This run uses the ASAP7 PDK with modified .lib files. The gates' delay, capacitance and power values were changed, so the results differ from those of the original ASAP7. The other PDK files (.lef, .gds, wire RC) are unchanged.

--- config.mk ---
export PLATFORM = asap7
export DESIGN_NAME = jtag_dtm
export DESIGN_NICKNAME = d
export VERILOG_FILES = /design/src/rtl/jtag_dtm.sv
export SDC_FILE = /design/constraint.sdc
export NUM_CORES = 1
export LEC_CHECK = 0
export BC_NLDM_LIB_FILES = /design/modified/asap7sc7p5t_AO_RVT_FF_nldm_211120.lib /design/modified/asap7sc7p5t_INVBUF_RVT_FF_nldm_220122.lib /design/modified/asap7sc7p5t_OA_RVT_FF_nldm_211120.lib /design/modified/asap7sc7p5t_SIMPLE_RVT_FF_nldm_211120.lib /design/modified/asap7sc7p5t_SEQ_RVT_FF_nldm_220123.lib
export CORE_UTILIZATION = 55
export CORNER = BC
export DETAILED_ROUTE_END_ITERATION = 12
export DONT_BUFFER_PORTS = 1
export GPL_ROUTABILITY_DRIVEN = 0
export PLACE_DENSITY = 0.81
export SLEW_MARGIN = 0
export SYNTH_ARGS = -nofsm -noshare
export SYNTH_HDL_FRONTEND = slang
export SYNTH_SLANG_ARGS = --single-unit
--- constraint.sdc ---
# times in ps, capacitances in fF
create_clock -name clk -period 363 [get_ports clk]
set_clock_uncertainty 20 [all_clocks]
set_input_delay 36.3 -clock clk [delete_from_list [all_inputs] [get_ports clk]]
set_output_delay 36.3 -clock clk [all_outputs]
set_load 1 [all_outputs]
--- src/rtl/jtag_dtm.sv ---
// jtag_dtm: JTAG Debug Transport Module for a single-hart debug module.
// The whole design runs on clk. The TCK/TMS/TDI pins are synchronized and
// TCK edges are detected by oversampling, so TCK must be at most clk/8.
// Ports:
//   clk, rst                 system clock, asynchronous active-high reset
//   tck, tms, tdi            JTAG pins (asynchronous to clk)
//   tdo, tdo_en              JTAG data out (changes on TCK fall), shift-state enable
//   dmi_start                one-clk request pulse to the DM
//   dmi_op                   1 = read, 2 = write
//   dmi_address, dmi_data_o  request address / write data, held until dmi_finish
//   dmi_data_i, dmi_finish   DM read data and completion pulse
module jtag_dtm #(
  parameter logic [31:0] IDCODE      = 32'h1000_0001,
  parameter int unsigned ABITS       = 7,
  parameter int unsigned SYNC_STAGES = 2
) (
  input  logic             clk,
  input  logic             rst,
  input  logic             tck,
  input  logic             tms,
  input  logic             tdi,
  output logic             tdo,
  output logic             tdo_en,
  output logic             dmi_start,
  output logic [1:0]       dmi_op,
  output logic [ABITS-1:0] dmi_address,
  output logic [31:0]      dmi_data_o,
  input  logic [31:0]      dmi_data_i,
  input  logic             dmi_finish
);

  localparam int unsigned DMI_W = ABITS + 34;
  localparam int unsigned IR_W  = 5;
  localparam logic [IR_W-1:0] IR_IDCODE = 5'h01;
  localparam logic [IR_W-1:0] IR_DTMCS  = 5'h10;
  localparam logic [IR_W-1:0] IR_DMI    = 5'h11;

  typedef enum logic [3:0] {
    ST_TLR, ST_RTI, ST_SEL_DR, ST_CAP_DR, ST_SH_DR, ST_EX1_DR, ST_PAU_DR, ST_EX2_DR,
    ST_UPD_DR, ST_SEL_IR, ST_CAP_IR, ST_SH_IR, ST_EX1_IR, ST_PAU_IR, ST_EX2_IR, ST_UPD_IR
  } tap_e;

  logic [SYNC_STAGES-1:0] tck_sync, tms_sync, tdi_sync;
  logic                   tck_r, tck_s, tms_s, tdi_s, rise_c, fall_c;
  tap_e                   tap_q, tap_next;
  logic                   cap_dr_c, sh_dr_c, upd_dr_c, cap_ir_c, sh_ir_c, upd_ir_c, shift_en_c;
  logic [IR_W-1:0]        ir, ir_sh;
  logic [DMI_W-1:0]       dr, dr_cap_c, dr_shift_c;
  logic [31:0]            result_data, dtmcs_c;
  logic [1:0]             dmistat, cap_op_c;
  logic                   req_pending, busy_c;

  // Pin synchronizers and TCK edge detection
  always_ff @(posedge clk or posedge rst) begin
    if (rst) begin
      tck_sync <= '0;
      tms_sync <= '0;
      tdi_sync <= '0;
      tck_r    <= 1'b0;
    end else begin
      tck_sync <= {tck_sync[SYNC_STAGES-2:0], tck};
      tms_sync <= {tms_sync[SYNC_STAGES-2:0], tms};
      tdi_sync <= {tdi_sync[SYNC_STAGES-2:0], tdi};
      tck_r    <= tck_s;
    end
  end

  assign tck_s  = tck_sync[SYNC_STAGES-1];
  assign tms_s  = tms_sync[SYNC_STAGES-1];
  assign tdi_s  = tdi_sync[SYNC_STAGES-1];
  assign rise_c = tck_s & ~tck_r;
  assign fall_c = ~tck_s & tck_r;

  // TAP state register
  always_ff @(posedge clk or posedge rst) begin
    if (rst) tap_q <= ST_TLR;
    else     tap_q <= tap_next;
  end

  // TAP next state, advancing only on a detected TCK rise
  always_comb begin
    tap_next = tap_q;
    if (rise_c) begin
      case (tap_q)
        ST_TLR:    tap_next = tms_s ? ST_TLR    : ST_RTI;
        ST_RTI:    tap_next = tms_s ? ST_SEL_DR : ST_RTI;
        ST_SEL_DR: tap_next = tms_s ? ST_SEL_IR : ST_CAP_DR;
        ST_CAP_DR: tap_next = tms_s ? ST_EX1_DR : ST_SH_DR;
        ST_SH_DR:  tap_next = tms_s ? ST_EX1_DR : ST_SH_DR;
        ST_EX1_DR: tap_next = tms_s ? ST_UPD_DR : ST_PAU_DR;
        ST_PAU_DR: tap_next = tms_s ? ST_EX2_DR : ST_PAU_DR;
        ST_EX2_DR: tap_next = tms_s ? ST_UPD_DR : ST_SH_DR;
        ST_UPD_DR: tap_next = tms_s ? ST_SEL_DR : ST_RTI;
        ST_SEL_IR: tap_next = tms_s ? ST_TLR    : ST_CAP_IR;
        ST_CAP_IR: tap_next = tms_s ? ST_EX1_IR : ST_SH_IR;
        ST_SH_IR:  tap_next = tms_s ? ST_EX1_IR : ST_SH_IR;
        ST_EX1_IR: tap_next = tms_s ? ST_UPD_IR : ST_PAU_IR;
        ST_PAU_IR: tap_next = tms_s ? ST_EX2_IR : ST_PAU_IR;
        ST_EX2_IR: tap_next = tms_s ? ST_UPD_IR : ST_SH_IR;
        ST_UPD_IR: tap_next = tms_s ? ST_SEL_DR : ST_RTI;
        default:   tap_next = ST_TLR;
      endcase
    end
  end

  // TAP action strobes; capture/shift act on the rise leaving the state,
  // update acts on the rise that enters Update so the DMI request goes out promptly
  always_comb begin
    cap_dr_c   = 1'b0;
    sh_dr_c    = 1'b0;
    upd_dr_c   = 1'b0;
    cap_ir_c   = 1'b0;
    sh_ir_c    = 1'b0;
    upd_ir_c   = 1'b0;
    shift_en_c = (tap_next == ST_SH_DR) || (tap_next == ST_SH_IR);
    if (rise_c) begin
      cap_dr_c = (tap_q == ST_CAP_DR);
      sh_dr_c  = (tap_q == ST_SH_DR);
      upd_dr_c = (tap_next == ST_UPD_DR);
      cap_ir_c = (tap_q == ST_CAP_IR);
      sh_ir_c  = (tap_q == ST_SH_IR);
      upd_ir_c = (tap_next == ST_UPD_IR);
    end
  end

  // Instruction register
  always_ff @(posedge clk or posedge rst) begin
    if (rst) begin
      ir    <= IR_IDCODE;
      ir_sh <= '0;
    end else begin
      if (tap_q == ST_TLR) ir <= IR_IDCODE;
      if (cap_ir_c)        ir_sh <= 5'b00001;
      else if (sh_ir_c)    ir_sh <= {tdi_s, ir_sh[IR_W-1:1]};
      if (upd_ir_c)        ir <= ir_sh;
    end
  end

  assign dtmcs_c  = {14'b0, 1'b0, 1'b0, 1'b0, 3'd1, dmistat, 6'(ABITS), 4'd1};
  assign cap_op_c = req_pending ? 2'd3 : dmistat;
  assign busy_c   = req_pending & ~dmi_finish;

  // Capture value and shift-right value of the selected data register
  always_comb begin
    dr_cap_c   = '0;
    dr_shift_c = {{(DMI_W-1){1'b0}}, tdi_s};
    case (ir)
      IR_IDCODE: begin
        dr_cap_c   = DMI_W'(IDCODE);
        dr_shift_c = {{(DMI_W-32){1'b0}}, tdi_s, dr[31:1]};
      end
      IR_DTMCS: begin
        dr_cap_c   = DMI_W'(dtmcs_c);
        dr_shift_c = {{(DMI_W-32){1'b0}}, tdi_s, dr[31:1]};
      end
      IR_DMI: begin
        dr_cap_c   = {dmi_address, result_data, cap_op_c};
        dr_shift_c = {tdi_s, dr[DMI_W-1:1]};
      end
      default: ;
    endcase
  end

  always_ff @(posedge clk or posedge rst) begin
    if (rst)           dr <= '0;
    else if (cap_dr_c) dr <= dr_cap_c;
    else if (sh_dr_c)  dr <= dr_shift_c;
  end

  // TDO changes on the detected fall; tdo_en tracks the shift states
  always_ff @(posedge clk or posedge rst) begin
    if (rst) begin
      tdo    <= 1'b0;
      tdo_en <= 1'b0;
    end else begin
      tdo_en <= shift_en_c;
      if (fall_c) tdo <= (tap_q == ST_SH_IR) ? ir_sh[0] : dr[0];
    end
  end

  // DMI request/response bookkeeping; a finish in the same clk frees the slot first
  always_ff @(posedge clk or posedge rst) begin
    if (rst) begin
      dmi_start   <= 1'b0;
      dmi_op      <= 2'd0;
      dmi_address <= '0;
      dmi_data_o  <= '0;
      result_data <= '0;
      dmistat     <= 2'd0;
      req_pending <= 1'b0;
    end else begin
      dmi_start <= 1'b0;
      if (dmi_finish && req_pending) begin
        req_pending <= 1'b0;
        result_data <= (dmi_op == 2'd1) ? dmi_data_i : dmi_data_o;
      end
      if (cap_dr_c && (ir == IR_DMI) && req_pending) dmistat <= 2'd3;
      if (upd_dr_c && (ir == IR_DTMCS)) begin
        if (dr[16] || dr[17]) dmistat <= 2'd0;
        if (dr[17])           req_pending <= 1'b0;
      end
      if (upd_dr_c && (ir == IR_DMI)) begin
        if (busy_c) begin
          dmistat <= 2'd3;
        end else if ((dmistat == 2'd0) && ((dr[1:0] == 2'd1) || (dr[1:0] == 2'd2))) begin
          dmi_op      <= dr[1:0];
          dmi_data_o  <= dr[33:2];
          dmi_address <= dr[DMI_W-1:34];
          dmi_start   <= 1'b1;
          req_pending <= 1'b1;
        end
      end
    end
  end

endmodule

--- asap7_excerpts/config.mk ---
# From asap7/config.mk (excerpt)
# A value set with ?= is a default, which the design's own settings replace.
export DONT_USE_CELLS          = *x1p*_ASAP7* *xp*_ASAP7*
export DONT_USE_CELLS          += SDF* ICG*
export IO_PLACER_H             ?= M4
export IO_PLACER_V             ?= M5
export PLACE_DENSITY ?= 0.60
export MIN_ROUTING_LAYER       ?= M2
export MIN_CLK_ROUTING_LAYER   ?= M4
export MAX_ROUTING_LAYER       ?= M7
--- asap7_excerpts/tech.lef ---
# From asap7/lef/asap7_tech_1x_201209.lef (excerpt)
LAYER M1
  TYPE ROUTING ;
  DIRECTION VERTICAL ;
  PITCH 0.036 ;
  WIDTH 0.018 ;
END M1
LAYER M2
  TYPE ROUTING ;
  DIRECTION HORIZONTAL ;
  WIDTH 0.018 ;
  PITCH 0.045 0.036 ;
END M2
LAYER M3
  TYPE ROUTING ;
  DIRECTION VERTICAL ;
  PITCH 0.036 ;
  WIDTH 0.018 ;
END M3
LAYER M4
  TYPE ROUTING ;
  DIRECTION HORIZONTAL ;
  PITCH 0.048 ;
  WIDTH 0.024 ;
END M4
LAYER M5
  TYPE ROUTING ;
  DIRECTION VERTICAL ;
  PITCH 0.048 ;
  WIDTH 0.024 ;
END M5
LAYER M6
  TYPE ROUTING ;
  DIRECTION HORIZONTAL ;
  PITCH 0.064 ;
  WIDTH 0.032 ;
END M6
LAYER M7
  TYPE ROUTING ;
  DIRECTION VERTICAL ;
  PITCH 0.064 ;
  WIDTH 0.032 ;
  TYPE ROUTING ;
  DIRECTION VERTICAL ;
END M7
# From asap7/lef/asap7sc7p5t_28_R_1x_220121a.lef (excerpt)
SITE asap7sc7p5t
  CLASS CORE ;
  SIZE 0.054 BY 0.270 ;
END asap7sc7p5t
--- asap7_excerpts/setRC.tcl ---
# From asap7/setRC.tcl (excerpt)
# kohm/um and fF/um, for estimates until the routed wires are extracted.
set_layer_rc -layer M2 -resistance 4.62311E-02 -capacitance 1.84542E-01
set_layer_rc -layer M3 -resistance 3.63251E-02 -capacitance 1.53955E-01
set_layer_rc -layer M4 -resistance 2.03083E-02 -capacitance 1.89434E-01
set_layer_rc -layer M5 -resistance 1.93005E-02 -capacitance 1.71593E-01
set_layer_rc -layer M6 -resistance 1.18619E-02 -capacitance 1.76146E-01
set_layer_rc -layer M7 -resistance 1.25311E-02 -capacitance 1.47030E-01
set_wire_rc -signal -resistance 3.23151E-02 -capacitance 1.73323E-01
set_wire_rc -clock -resistance 5.13971E-02 -capacitance 1.44549E-01
--- asap7_excerpts/modified/cells.lib ---
/* modified .lib: these are not the original PDK's values */
/* An excerpt, not the whole library; the values are the modified ones that the flow read. It holds,
   for a selection of cell families, the type with the most total area after synthesis. It also
   covers part of the worst setup path after layout. Some of that path's arcs have their delay
   table, with only the index points near the path's slews and loads. Of an arc's conditions, only
   those that set its delay on the path are kept. The other tables are samples, cut to their first
   index points. Units and nominal conditions, the same in each file, are given once. Everything
   else is left out. */
/* /design/modified/asap7sc7p5t_AO_RVT_FF_nldm_211120.lib (modified) */
library (asap7sc7p5t_AO_RVT_FF_nldm_211120) {
  delay_model : table_lookup;
  capacitive_load_unit (1,ff);
  leakage_power_unit : "1pW";
  time_unit : "1ps";
  voltage_unit : "1V";
  nom_voltage : 0.77;
  lu_table_template (delay_template_7x7_x1) {
    variable_1 : input_net_transition;
    variable_2 : total_output_net_capacitance;
  }
  cell (AOI21x1_ASAP7_75t_R) {
    area : 0.11664;
    leakage_power () {
      value : 89.6798;
    }
    pin (Y) {
      direction : output;
      function : "(!A1 * !B) + (!A2 * !B)";
      timing () {
        related_pin : "B";
        timing_sense : negative_unate;
        timing_type : combinational;
        when : "(A1 * !A2)";
        cell_rise (delay_template_7x7_x1) {
          index_1 ("10, 20, 40");
          index_2 ("0.36, 0.72, 1.44");
          values ( \
            "5.95702, 6.693, 8.11232", \
            "7.48651, 8.46878, 10.2525", \
            "9.57738, 10.8429, 13.1875" \
          );
        }
      }
    }
    pin (A1) {
      direction : input;
      capacitance : 1.1654;
    }
    pin (A2) {
      direction : input;
      capacitance : 1.02438;
    }
    pin (B) {
      direction : input;
      capacitance : 1.16712;
    }
  }
}
/* /design/modified/asap7sc7p5t_INVBUF_RVT_FF_nldm_220122.lib (modified) */
library (asap7sc7p5t_INVBUF_RVT_FF_nldm_211120) {
  lu_table_template (delay_template_7x7_x1) {
    variable_1 : input_net_transition;
    variable_2 : total_output_net_capacitance;
  }
  cell (BUFx2_ASAP7_75t_R) {
    area : 0.0729;
    leakage_power () {
      value : 140.905;
    }
    pin (Y) {
      direction : output;
      function : "A";
      timing () {
        related_pin : "A";
        timing_sense : positive_unate;
        timing_type : combinational;
        cell_rise (delay_template_7x7_x1) {
          index_1 ("5, 10");
          index_2 ("1.44, 2.88, 5.76");
          values ( \
            "13.218, 15.6002, 19.8243", \
            "14.8063, 17.1824, 21.4091" \
          );
        }
      }
    }
    pin (A) {
      direction : input;
      capacitance : 0.565501;
    }
  }
  cell (INVx1_ASAP7_75t_R) {
    area : 0.04374;
    leakage_power () {
      value : 39.7918;
    }
    pin (Y) {
      direction : output;
      function : "!A";
    }
    pin (A) {
      direction : input;
      capacitance : 0.50595;
    }
  }
  cell (INVx2_ASAP7_75t_R) {
    area : 0.05832;
    pin (Y) {
      direction : output;
      function : "!A";
      timing () {
        related_pin : "A";
        timing_sense : negative_unate;
        timing_type : combinational;
        cell_fall (delay_template_7x7_x1) {
          index_1 ("40, 80");
          index_2 ("2.88, 5.76, 11.52, 23.04");
          values ( \
            "13.8906, 20.214, 29.683, 44.9385", \
            "17.5441, 25.9485, 38.8917, 58.1175" \
          );
        }
      }
    }
    pin (A) {
      direction : input;
      capacitance : 0.977133;
    }
  }
}
/* /design/modified/asap7sc7p5t_OA_RVT_FF_nldm_211120.lib (modified) */
library (asap7sc7p5t_OA_RVT_FF_nldm_211120) {
  lu_table_template (delay_template_7x7_x1) {
    variable_1 : input_net_transition;
    variable_2 : total_output_net_capacitance;
  }
  power_lut_template (power_template_7x7_x1) {
    variable_1 : input_transition_time;
    variable_2 : total_output_net_capacitance;
  }
  cell (OA211x2_ASAP7_75t_R) {
    area : 0.11664;
    leakage_power () {
      value : 187.878;
    }
    pin (Y) {
      direction : output;
      function : "(A1 * B * C) + (A2 * B * C)";
      timing () {
        related_pin : "C";
        timing_sense : positive_unate;
        timing_type : combinational;
        when : "(A1 * A2 * B)";
        cell_fall (delay_template_7x7_x1) {
          index_1 ("80, 160");
          index_2 ("1.44, 2.88");
          values ( \
            "54.6823, 58.0119", \
            "73.414, 77.0769" \
          );
        }
      }
      internal_power () {
        related_pin : "C";
        when : "(!A1 * A2 * B)";
        rise_power (power_template_7x7_x1) {
          index_1 ("5, 10");
          index_2 ("1.44, 2.88");
          values ( \
            "0.287826, 0.295351", \
            "0.285157, 0.292427" \
          );
        }
      }
    }
    pin (A1) {
      direction : input;
      capacitance : 0.595283;
    }
    pin (A2) {
      direction : input;
      capacitance : 0.627461;
    }
    pin (B) {
      direction : input;
      capacitance : 0.480719;
    }
    pin (C) {
      direction : input;
      capacitance : 0.491987;
    }
  }
}
/* /design/modified/asap7sc7p5t_SIMPLE_RVT_FF_nldm_211120.lib (modified) */
library (asap7sc7p5t_SIMPLE_RVT_FF_nldm_250407) {
  lu_table_template (delay_template_7x7) {
    variable_1 : input_net_transition;
    variable_2 : total_output_net_capacitance;
  }
  power_lut_template (power_template_7x7) {
    variable_1 : input_transition_time;
    variable_2 : total_output_net_capacitance;
  }
  cell (AND2x2_ASAP7_75t_R) {
    area : 0.08748;
    cell_leakage_power : 129.773;
    leakage_power () {
      value : 129.773;
    }
    pin (Y) {
      direction : output;
      function : "(A * B)";
    }
    pin (A) {
      direction : input;
      capacitance : 0.616424;
    }
    pin (B) {
      direction : input;
      capacitance : 0.628942;
    }
  }
  cell (AND3x1_ASAP7_75t_R) {
    area : 0.08748;
    pin (Y) {
      direction : output;
      function : "(A * B * C)";
      timing () {
        related_pin : "A";
        timing_sense : positive_unate;
        timing_type : combinational;
        cell_fall (delay_template_7x7) {
          index_1 ("20, 40, 80");
          index_2 ("0.72, 1.44, 2.88");
          values ( \
            "16.561, 18.8645, 22.9998", \
            "20.3438, 22.7383, 26.9642", \
            "25.3629, 27.9349, 32.2736" \
          );
        }
      }
    }
    pin (A) {
      direction : input;
      capacitance : 0.712121;
    }
    pin (B) {
      direction : input;
      capacitance : 0.667567;
    }
    pin (C) {
      direction : input;
      capacitance : 0.703505;
    }
  }
  cell (NAND2x1_ASAP7_75t_R) {
    area : 0.08748;
    cell_leakage_power : 97.8506;
    leakage_power () {
      value : 97.8506;
    }
    pin (Y) {
      direction : output;
      function : "(!A) + (!B)";
      timing () {
        related_pin : "A";
        timing_sense : negative_unate;
        timing_type : combinational;
        cell_rise (delay_template_7x7) {
          index_1 ("5, 10, 20");
          index_2 ("0.72, 1.44");
          values ( \
            "5.35091, 6.73247", \
            "6.48185, 7.87166", \
            "8.48307, 10.1367" \
          );
        }
      }
      internal_power () {
        related_pin : "B";
        rise_power (power_template_7x7) {
          index_1 ("5, 10");
          index_2 ("0.72, 1.44");
          values ( \
            "0.295251, 0.322805", \
            "0.269286, 0.293192" \
          );
        }
      }
    }
    pin (A) {
      direction : input;
      capacitance : 0.971082;
    }
    pin (B) {
      direction : input;
      capacitance : 0.972495;
    }
  }
  cell (NOR2x1_ASAP7_75t_R) {
    area : 0.08748;
    cell_leakage_power : 63.3046;
    leakage_power () {
      value : 63.3046;
    }
    pin (Y) {
      direction : output;
      function : "(!A * !B)";
      timing () {
        related_pin : "A";
        timing_sense : negative_unate;
        timing_type : combinational;
        cell_rise (delay_template_7x7) {
          index_1 ("5, 10, 20");
          index_2 ("0.72, 1.44");
          values ( \
            "5.83477, 7.45926", \
            "6.88282, 8.55916", \
            "8.23304, 10.2317" \
          );
        }
      }
    }
    pin (A) {
      direction : input;
      capacitance : 0.806186;
    }
    pin (B) {
      direction : input;
      capacitance : 0.817101;
    }
  }
  cell (OR3x1_ASAP7_75t_R) {
    area : 0.08748;
    cell_leakage_power : 130.324;
    leakage_power () {
      value : 130.324;
    }
    pin (Y) {
      direction : output;
      function : "(A) + (B) + (C)";
      timing () {
        related_pin : "A";
        timing_sense : positive_unate;
        timing_type : combinational;
        cell_rise (delay_template_7x7) {
          index_1 ("5, 10, 20");
          index_2 ("0.72, 1.44, 2.88");
          values ( \
            "7.589, 9.17024, 12.134", \
            "8.65807, 10.2413, 13.2108", \
            "10.1183, 11.7244, 14.7345" \
          );
        }
      }
    }
    pin (A) {
      direction : input;
      capacitance : 0.549104;
    }
    pin (B) {
      direction : input;
      capacitance : 0.515077;
    }
    pin (C) {
      direction : input;
      capacitance : 0.542865;
    }
  }
  cell (TIEHIx1_ASAP7_75t_R) {
    area : 0.04374;
    cell_leakage_power : 0.908088;
    leakage_power () {
      value : 0.908088;
    }
    pin (H) {
      direction : output;
      function : "1";
    }
  }
  cell (XNOR2x2_ASAP7_75t_R) {
    area : 0.16038;
    cell_leakage_power : 226.917;
    leakage_power () {
      value : 226.917;
    }
    pin (Y) {
      direction : output;
      function : "(A * B) + (!A * !B)";
      timing () {
        related_pin : "A";
        timing_sense : non_unate;
        timing_type : combinational;
        cell_rise (delay_template_7x7) {
          index_1 ("5, 10, 20");
          index_2 ("1.44, 2.88, 5.76");
          values ( \
            "12.6485, 14.0316, 16.5148", \
            "13.3533, 14.7397, 17.2204", \
            "14.5869, 15.9715, 18.4586" \
          );
        }
      }
    }
    pin (A) {
      direction : input;
      capacitance : 0.85497;
    }
    pin (B) {
      direction : input;
      capacitance : 0.801329;
    }
  }
}
/* /design/modified/asap7sc7p5t_SEQ_RVT_FF_nldm_220123.lib (modified) */
library (asap7sc7p5t_SEQ_RVT_FF_nldm_220123) {
  lu_table_template (delay_template_7x7) {
    variable_1 : input_net_transition;
    variable_2 : total_output_net_capacitance;
  }
  power_lut_template (passive_power_template_7x1) {
    variable_1 : input_transition_time;
  }
  cell (DFFASRHQNx1_ASAP7_75t_R) {
    area : 0.37908;
    leakage_power () {
      value : 308.887;
    }
    pin (QN) {
      direction : output;
      function : "IQN";
      timing () {
        related_pin : "CLK";
        timing_sense : non_unate;
        timing_type : rising_edge;
        cell_rise (delay_template_7x7) {
          index_1 ("10, 20");
          index_2 ("11.52, 23.04, 46.08");
          values ( \
            "47.366, 67.0253, 105.882", \
            "49.0969, 68.7565, 107.622" \
          );
        }
      }
    }
    pin (CLK) {
      direction : input;
      capacitance : 0.367301;
      internal_power () {
        when : "(!D * !RESETN * !SETN * !QN)";
        rise_power (passive_power_template_7x1) {
          index_1 ("5, 10, 20");
          values ( \
            "0.377985, 0.372516, 0.367218" \
          );
        }
      }
    }
    pin (D) {
      direction : input;
      capacitance : 0.455103;
    }
    pin (RESETN) {
      direction : input;
      capacitance : 0.586124;
    }
    pin (SETN) {
      direction : input;
      capacitance : 0.850056;
    }
    ff (IQN,IQNN) {
      clear : "!SETN";
      clocked_on : "CLK";
      next_state : "!D";
      preset : "!RESETN";
    }
  }
}
Results with the modified .lib:
---- Cells and area after synthesis, for the excerpt's cell types ----
cells by type
  cell type                      number  area of all instances (um^2)
  DFFASRHQNx1                    141     53.450
  OA211x2                        62      7.232
  NAND2x1                        81      7.086
  AOI21x1                        59      6.882
  OR3x1                          43      3.762
  INVx1                          59      2.581
  BUFx2                          27      1.968
  AND2x2                         17      1.487
  AND3x1                         6       0.525
  NOR2x1                         5       0.437
  INVx2                          3       0.175
  XNOR2x2                        1       0.160
  TIEHIx1                        1       0.044
  types not in the excerpt (23)  162     18.094
  total                          667     103.882

---- Slew, load and delay along the final worst setup path ----
With extracted wires. A load is pins plus wire; the timer also models wire resistance, so a delay can differ from the table's value at that load.
start of the path
  kind .................................... reg-to-reg
  clock arrival at the launching flip-flop .. 63.0 ps
arc by arc
  cell type    pins       transitions   input wire delay (ps)  input transition (ps)  load capacitance (fF)  arc delay (ps)  output arrival (ps)
  DFFASRHQNx1  CLK -> QN  rise -> rise  0.0                    11.6                   11.82                  47.1            110.2
  INVx2        A -> Y     rise -> fall  1.2                    52.6                   7.27                   24.3            135.6
  AND3x1       A -> Y     fall -> fall  0.4                    33.7                   2.11                   23.4            159.4
  OA21x2       A2 -> Y    fall -> fall  0.2                    16.1                   37.59                  64.0            223.6
  OA211x2      C -> Y     fall -> fall  9.2                    117.1                  1.30                   63.0            295.8
  AOI21x1      B -> Y     fall -> rise  0.1                    14.7                   0.54                   7.1             303.0
at the end point
  arrival ................................. 303.1 ps
  required time ........................... 395.7 ps
  setup slack ............................. 92.6 ps

Results with the modified .lib:
==> results.toml <==
[timing]
rsz0062_at_grt = "false"
fmax_mhz = 3700
relSlewSlack_pct = 41.1
fin_crit_ps = 270
worst_pin_slew_ps = 188
min_period_over_period_pct = 74.5
hold_viol = 0
setup_violations = 0
fin_setup_tns_ps = 0
drv_slew = 0

[synthesis]
synth-simple-area-share_pct = 15.7
syn_area_per_cell_um2 = 0.156
async_reset_ff_share_pct = 100
yosysSeqAreaShare_pct = 51.5
synth_comb_area_leader = "compound AO/OA/AOI/OAI gates"
ys_seq_elements = 141
synth_adder_area_share_pct = 0
yosys_warnings = 1
synthXorXnorAreaFrac_pct = 0.154
synth_compound_area_share_pct = 25.2
syn_inst = 667
synthDistinctLibCells = 36
syn_area_um2 = 104
ys.flop_type = "DFFASRHQNx1"

[cts]
htree_levels = 4
clockBufferDepth = 2
clkTransAtPathRegs_ps = 12
cts-root-buf = "BUFx4"
clock_latency_ps = 63
post_cts.repair.setup_buffers = 0
cts_buffers = 17
cts_tree = "built"
cts_resized = 0
cts_sinks = 141

[worst_setup_path]
slowest_delay_ps = 64
cp-startpoint = "tap_q[2]"
cp_top_family = "compound AO/OA/AOI/OAI gates"
worstSetupPathType = "register to register"
critPathBufInv = 1
endpoint_kind = "register"
slowest_stage = "OA21x2"
r2r_start = "tap_q[2]"
cp-start-kind = "register"
worstPathCellList = "INVx2 -> AND3x1 -> OA21x2 -> OA211x2 -> AOI21x1"
cp.required_ps = 396
crit_arrival_ps = 303
worstPathMaxFanout = 39

[floorplan]
core_um2 = 185
dieArea_um2 = 248
start_util_pct = 56.1
die_h_um = 15.7
rows = 50
io-pin-count = 82
die_width_um = 15.7

[route]
routedWlPerCell_um = 2.05
routedLengthm2_um = 713
viasPerCell = 7.33
vias = 7451
drtIter0Drc = 205
firstDrtPassIters = 4
wl_m4_um = 232
drt-total-wl_um = 2090
remaining_drc_errors = 0
antenna_left = 0
wl_m3_um = 1080

[finish]
nets = 941
stdcell_area_um2 = 123
drive_gt1_share_pct = 34.1
layout-area-overhead-vs-synth_pct = 18.3
mostFrequentLayoutCells = "141 x DFFASRHQNx1, 141 x TIEHIx1, 120 x BUFx2, 81 x NAND2x1, 62 x OA211x2"
diodes = 0

[global_route]
gr-total-overflow = 0
grt_busiest_layer = "M2"
m4_usage_pct = 2.84
grt_use_total_pct = 10.3
m3_usage_pct = 21.7
grt_pass1_vias = 6835
grt_max_degree = 58
grt_use_m2_pct = 23.6
grt_pass1_wl_um = 3340

[power_and_ir_drop]
powerDensity_nw_per_um2 = 14600
ir_drop_mv = 4.32
leakage_nw = 101

[place]
io_buffers = 0
place_area_um2 = 109
place_hpwl_um = 1330

[flow_run]
maxCapViolCount = 0

[worst_hold_path]
min-delay-start = "tck_sync[0]"
hold_path_class = "register to register"

[outcome]
status = "finished, final reports clean"
power breakdown:
group          switching, W  total [W]  internal (W)
clock network      0.000195   0.000510      0.000315
registers          0.000148   0.000879      0.000731
logic              0.000185   0.000403      0.000219
layer usage:
layer | part of all wire, % | vias to the layer above
M6 | 0 | 0
M3 | 52 | 570
M5 | 2.7 | 0
M4 | 11 | 67
M7 | 0 | -
M1 | - | 2631
M2 | 34 | 4183
synth_stat cells (2+ instances only):
library cell | n | share of area (%)
DFFASRHQNx1 | 141 | 51
NAND2x1 | 81 | 6.8
OA211x2 | 62 | 7.0
AOI21x1 | 59 | 6.6
INVx1 | 59 | 2.5
OA21x2 | 54 | 5.3
OR3x1 | 43 | 3.6
BUFx2 | 27 | 1.9
AO21x1 | 25 | 2.1
AND2x2 | 17 | 1.4
BUFx3 | 13 | 1.1
OAI21x1 | 13 | 1.5
OAI22x1 | 9 | 1.3
OR2x2 | 8 | 0.67
AND3x1 | 6 | 0.51
BUFx6f | 5 | 0.70
NOR2x1 | 5 | 0.42
OR4x1 | 5 | 0.49
AND4x1 | 4 | 0.39
AOI22x1 | 3 | 0.42
BUFx12f | 3 | 0.76
BUFx4f | 3 | 0.34
INVx2 | 3 | 0.17
OA22x2 | 3 | 0.42
AO221x1 | 2 | 0.28
AO32x1 | 2 | 0.22
NAND3x1 | 2 | 0.31
OR5x1 | 2 | 0.22
layout make-up:
| cell class | count | area [um^2] |
|---|---|---|
| Inverter | 62 | 2.78 |
| Fill cell | 880 | 62.3 |
| Clock inverter | 7 | 0.510 |
| Tap cell | 100 | 2.92 |
| Sequential cell | 141 | 53.5 |
| Clock buffer | 25 | 4.62 |
| Multi-Input combinational cell | 412 | 42.7 |
| Tie cell | 141 | 6.17 |
| Timing Repair Buffer | 128 | 9.68 |
worst reg2reg max path: cells and delay by family (launching register included):
| family | cells | stage delay (ps) |
|---|---|---|
| DFF | 1 | 47 |
| AOI/OAI and AO/OA | 3 | 144 |
| and+or+nand+nor | 1 | 24 |
| buffers and inverters | 1 | 25 |
path summary, 6_finish.rpt:
check,slack [ps],cells past startpoint,end
worst max-delay path,93,5,dr[25]
min in group asynchronous,5,5,tap_q[3]
worst max register to register,93,5,dr[25]
worst min register to register,0.9,1,tck_sync[1]
worst min-delay path,0.9,1,tck_sync[1]
max in group asynchronous,257,5,ir[0]
logic make-up (layout without fill, tap and decap cells):
group,after synthesis,count (layout)
other cells,1,141
simple gates,178,178
compound gates,233,233
buf+inv,113,222
flops,141,141
xor+xnor,1,1
what timing repair did:
| item | in CTS | in global routing |
|---|---|---|
| hold buffers | 120 | 0 |
| setup endpoints to repair | 0 | 0 |
| endpoints found under the hold margin | 76 | 0 |
state kept, by name, indices dropped and copies added, names as in the netlist:
register / cells
tdo_en: 1
result_data: 32
tdi_sync: 2
tms_sync: 2
dmi_address: 7
tck_r: 1
ir: 5
dmi_start: 1
ir_sh: 5
dmi_op: 2
dr: 41
req_pending: 1
dmi_data_o: 32
tdo: 1
dmistat: 2
tck_sync: 2
tap_q: 4
per-stage QoR:
step / instances / total power, W / utilization (%) / hold slack, ps / setup WS (ps)
3_3_place_gp: 864 / 0.00125 / 58.9 / 0.693 / 106
4_1_cts: 1016 / 0.00179 / 66.3 / 1.16 / 98.1
5_1_grt: 1016 / 0.00184 / 66.3 / 2.09 / 86.2
3_5_place_dp: 864 / 0.00127 / 58.9 / 1.03 / 102
6_report: 1016 / 0.00179 / 66.3 / 0.948 / 92.6
2_1_floorplan: 807 / 0.00125 / - / 0.400 / 31.2
No activity file was read; power rests on OpenSTA's default activity.
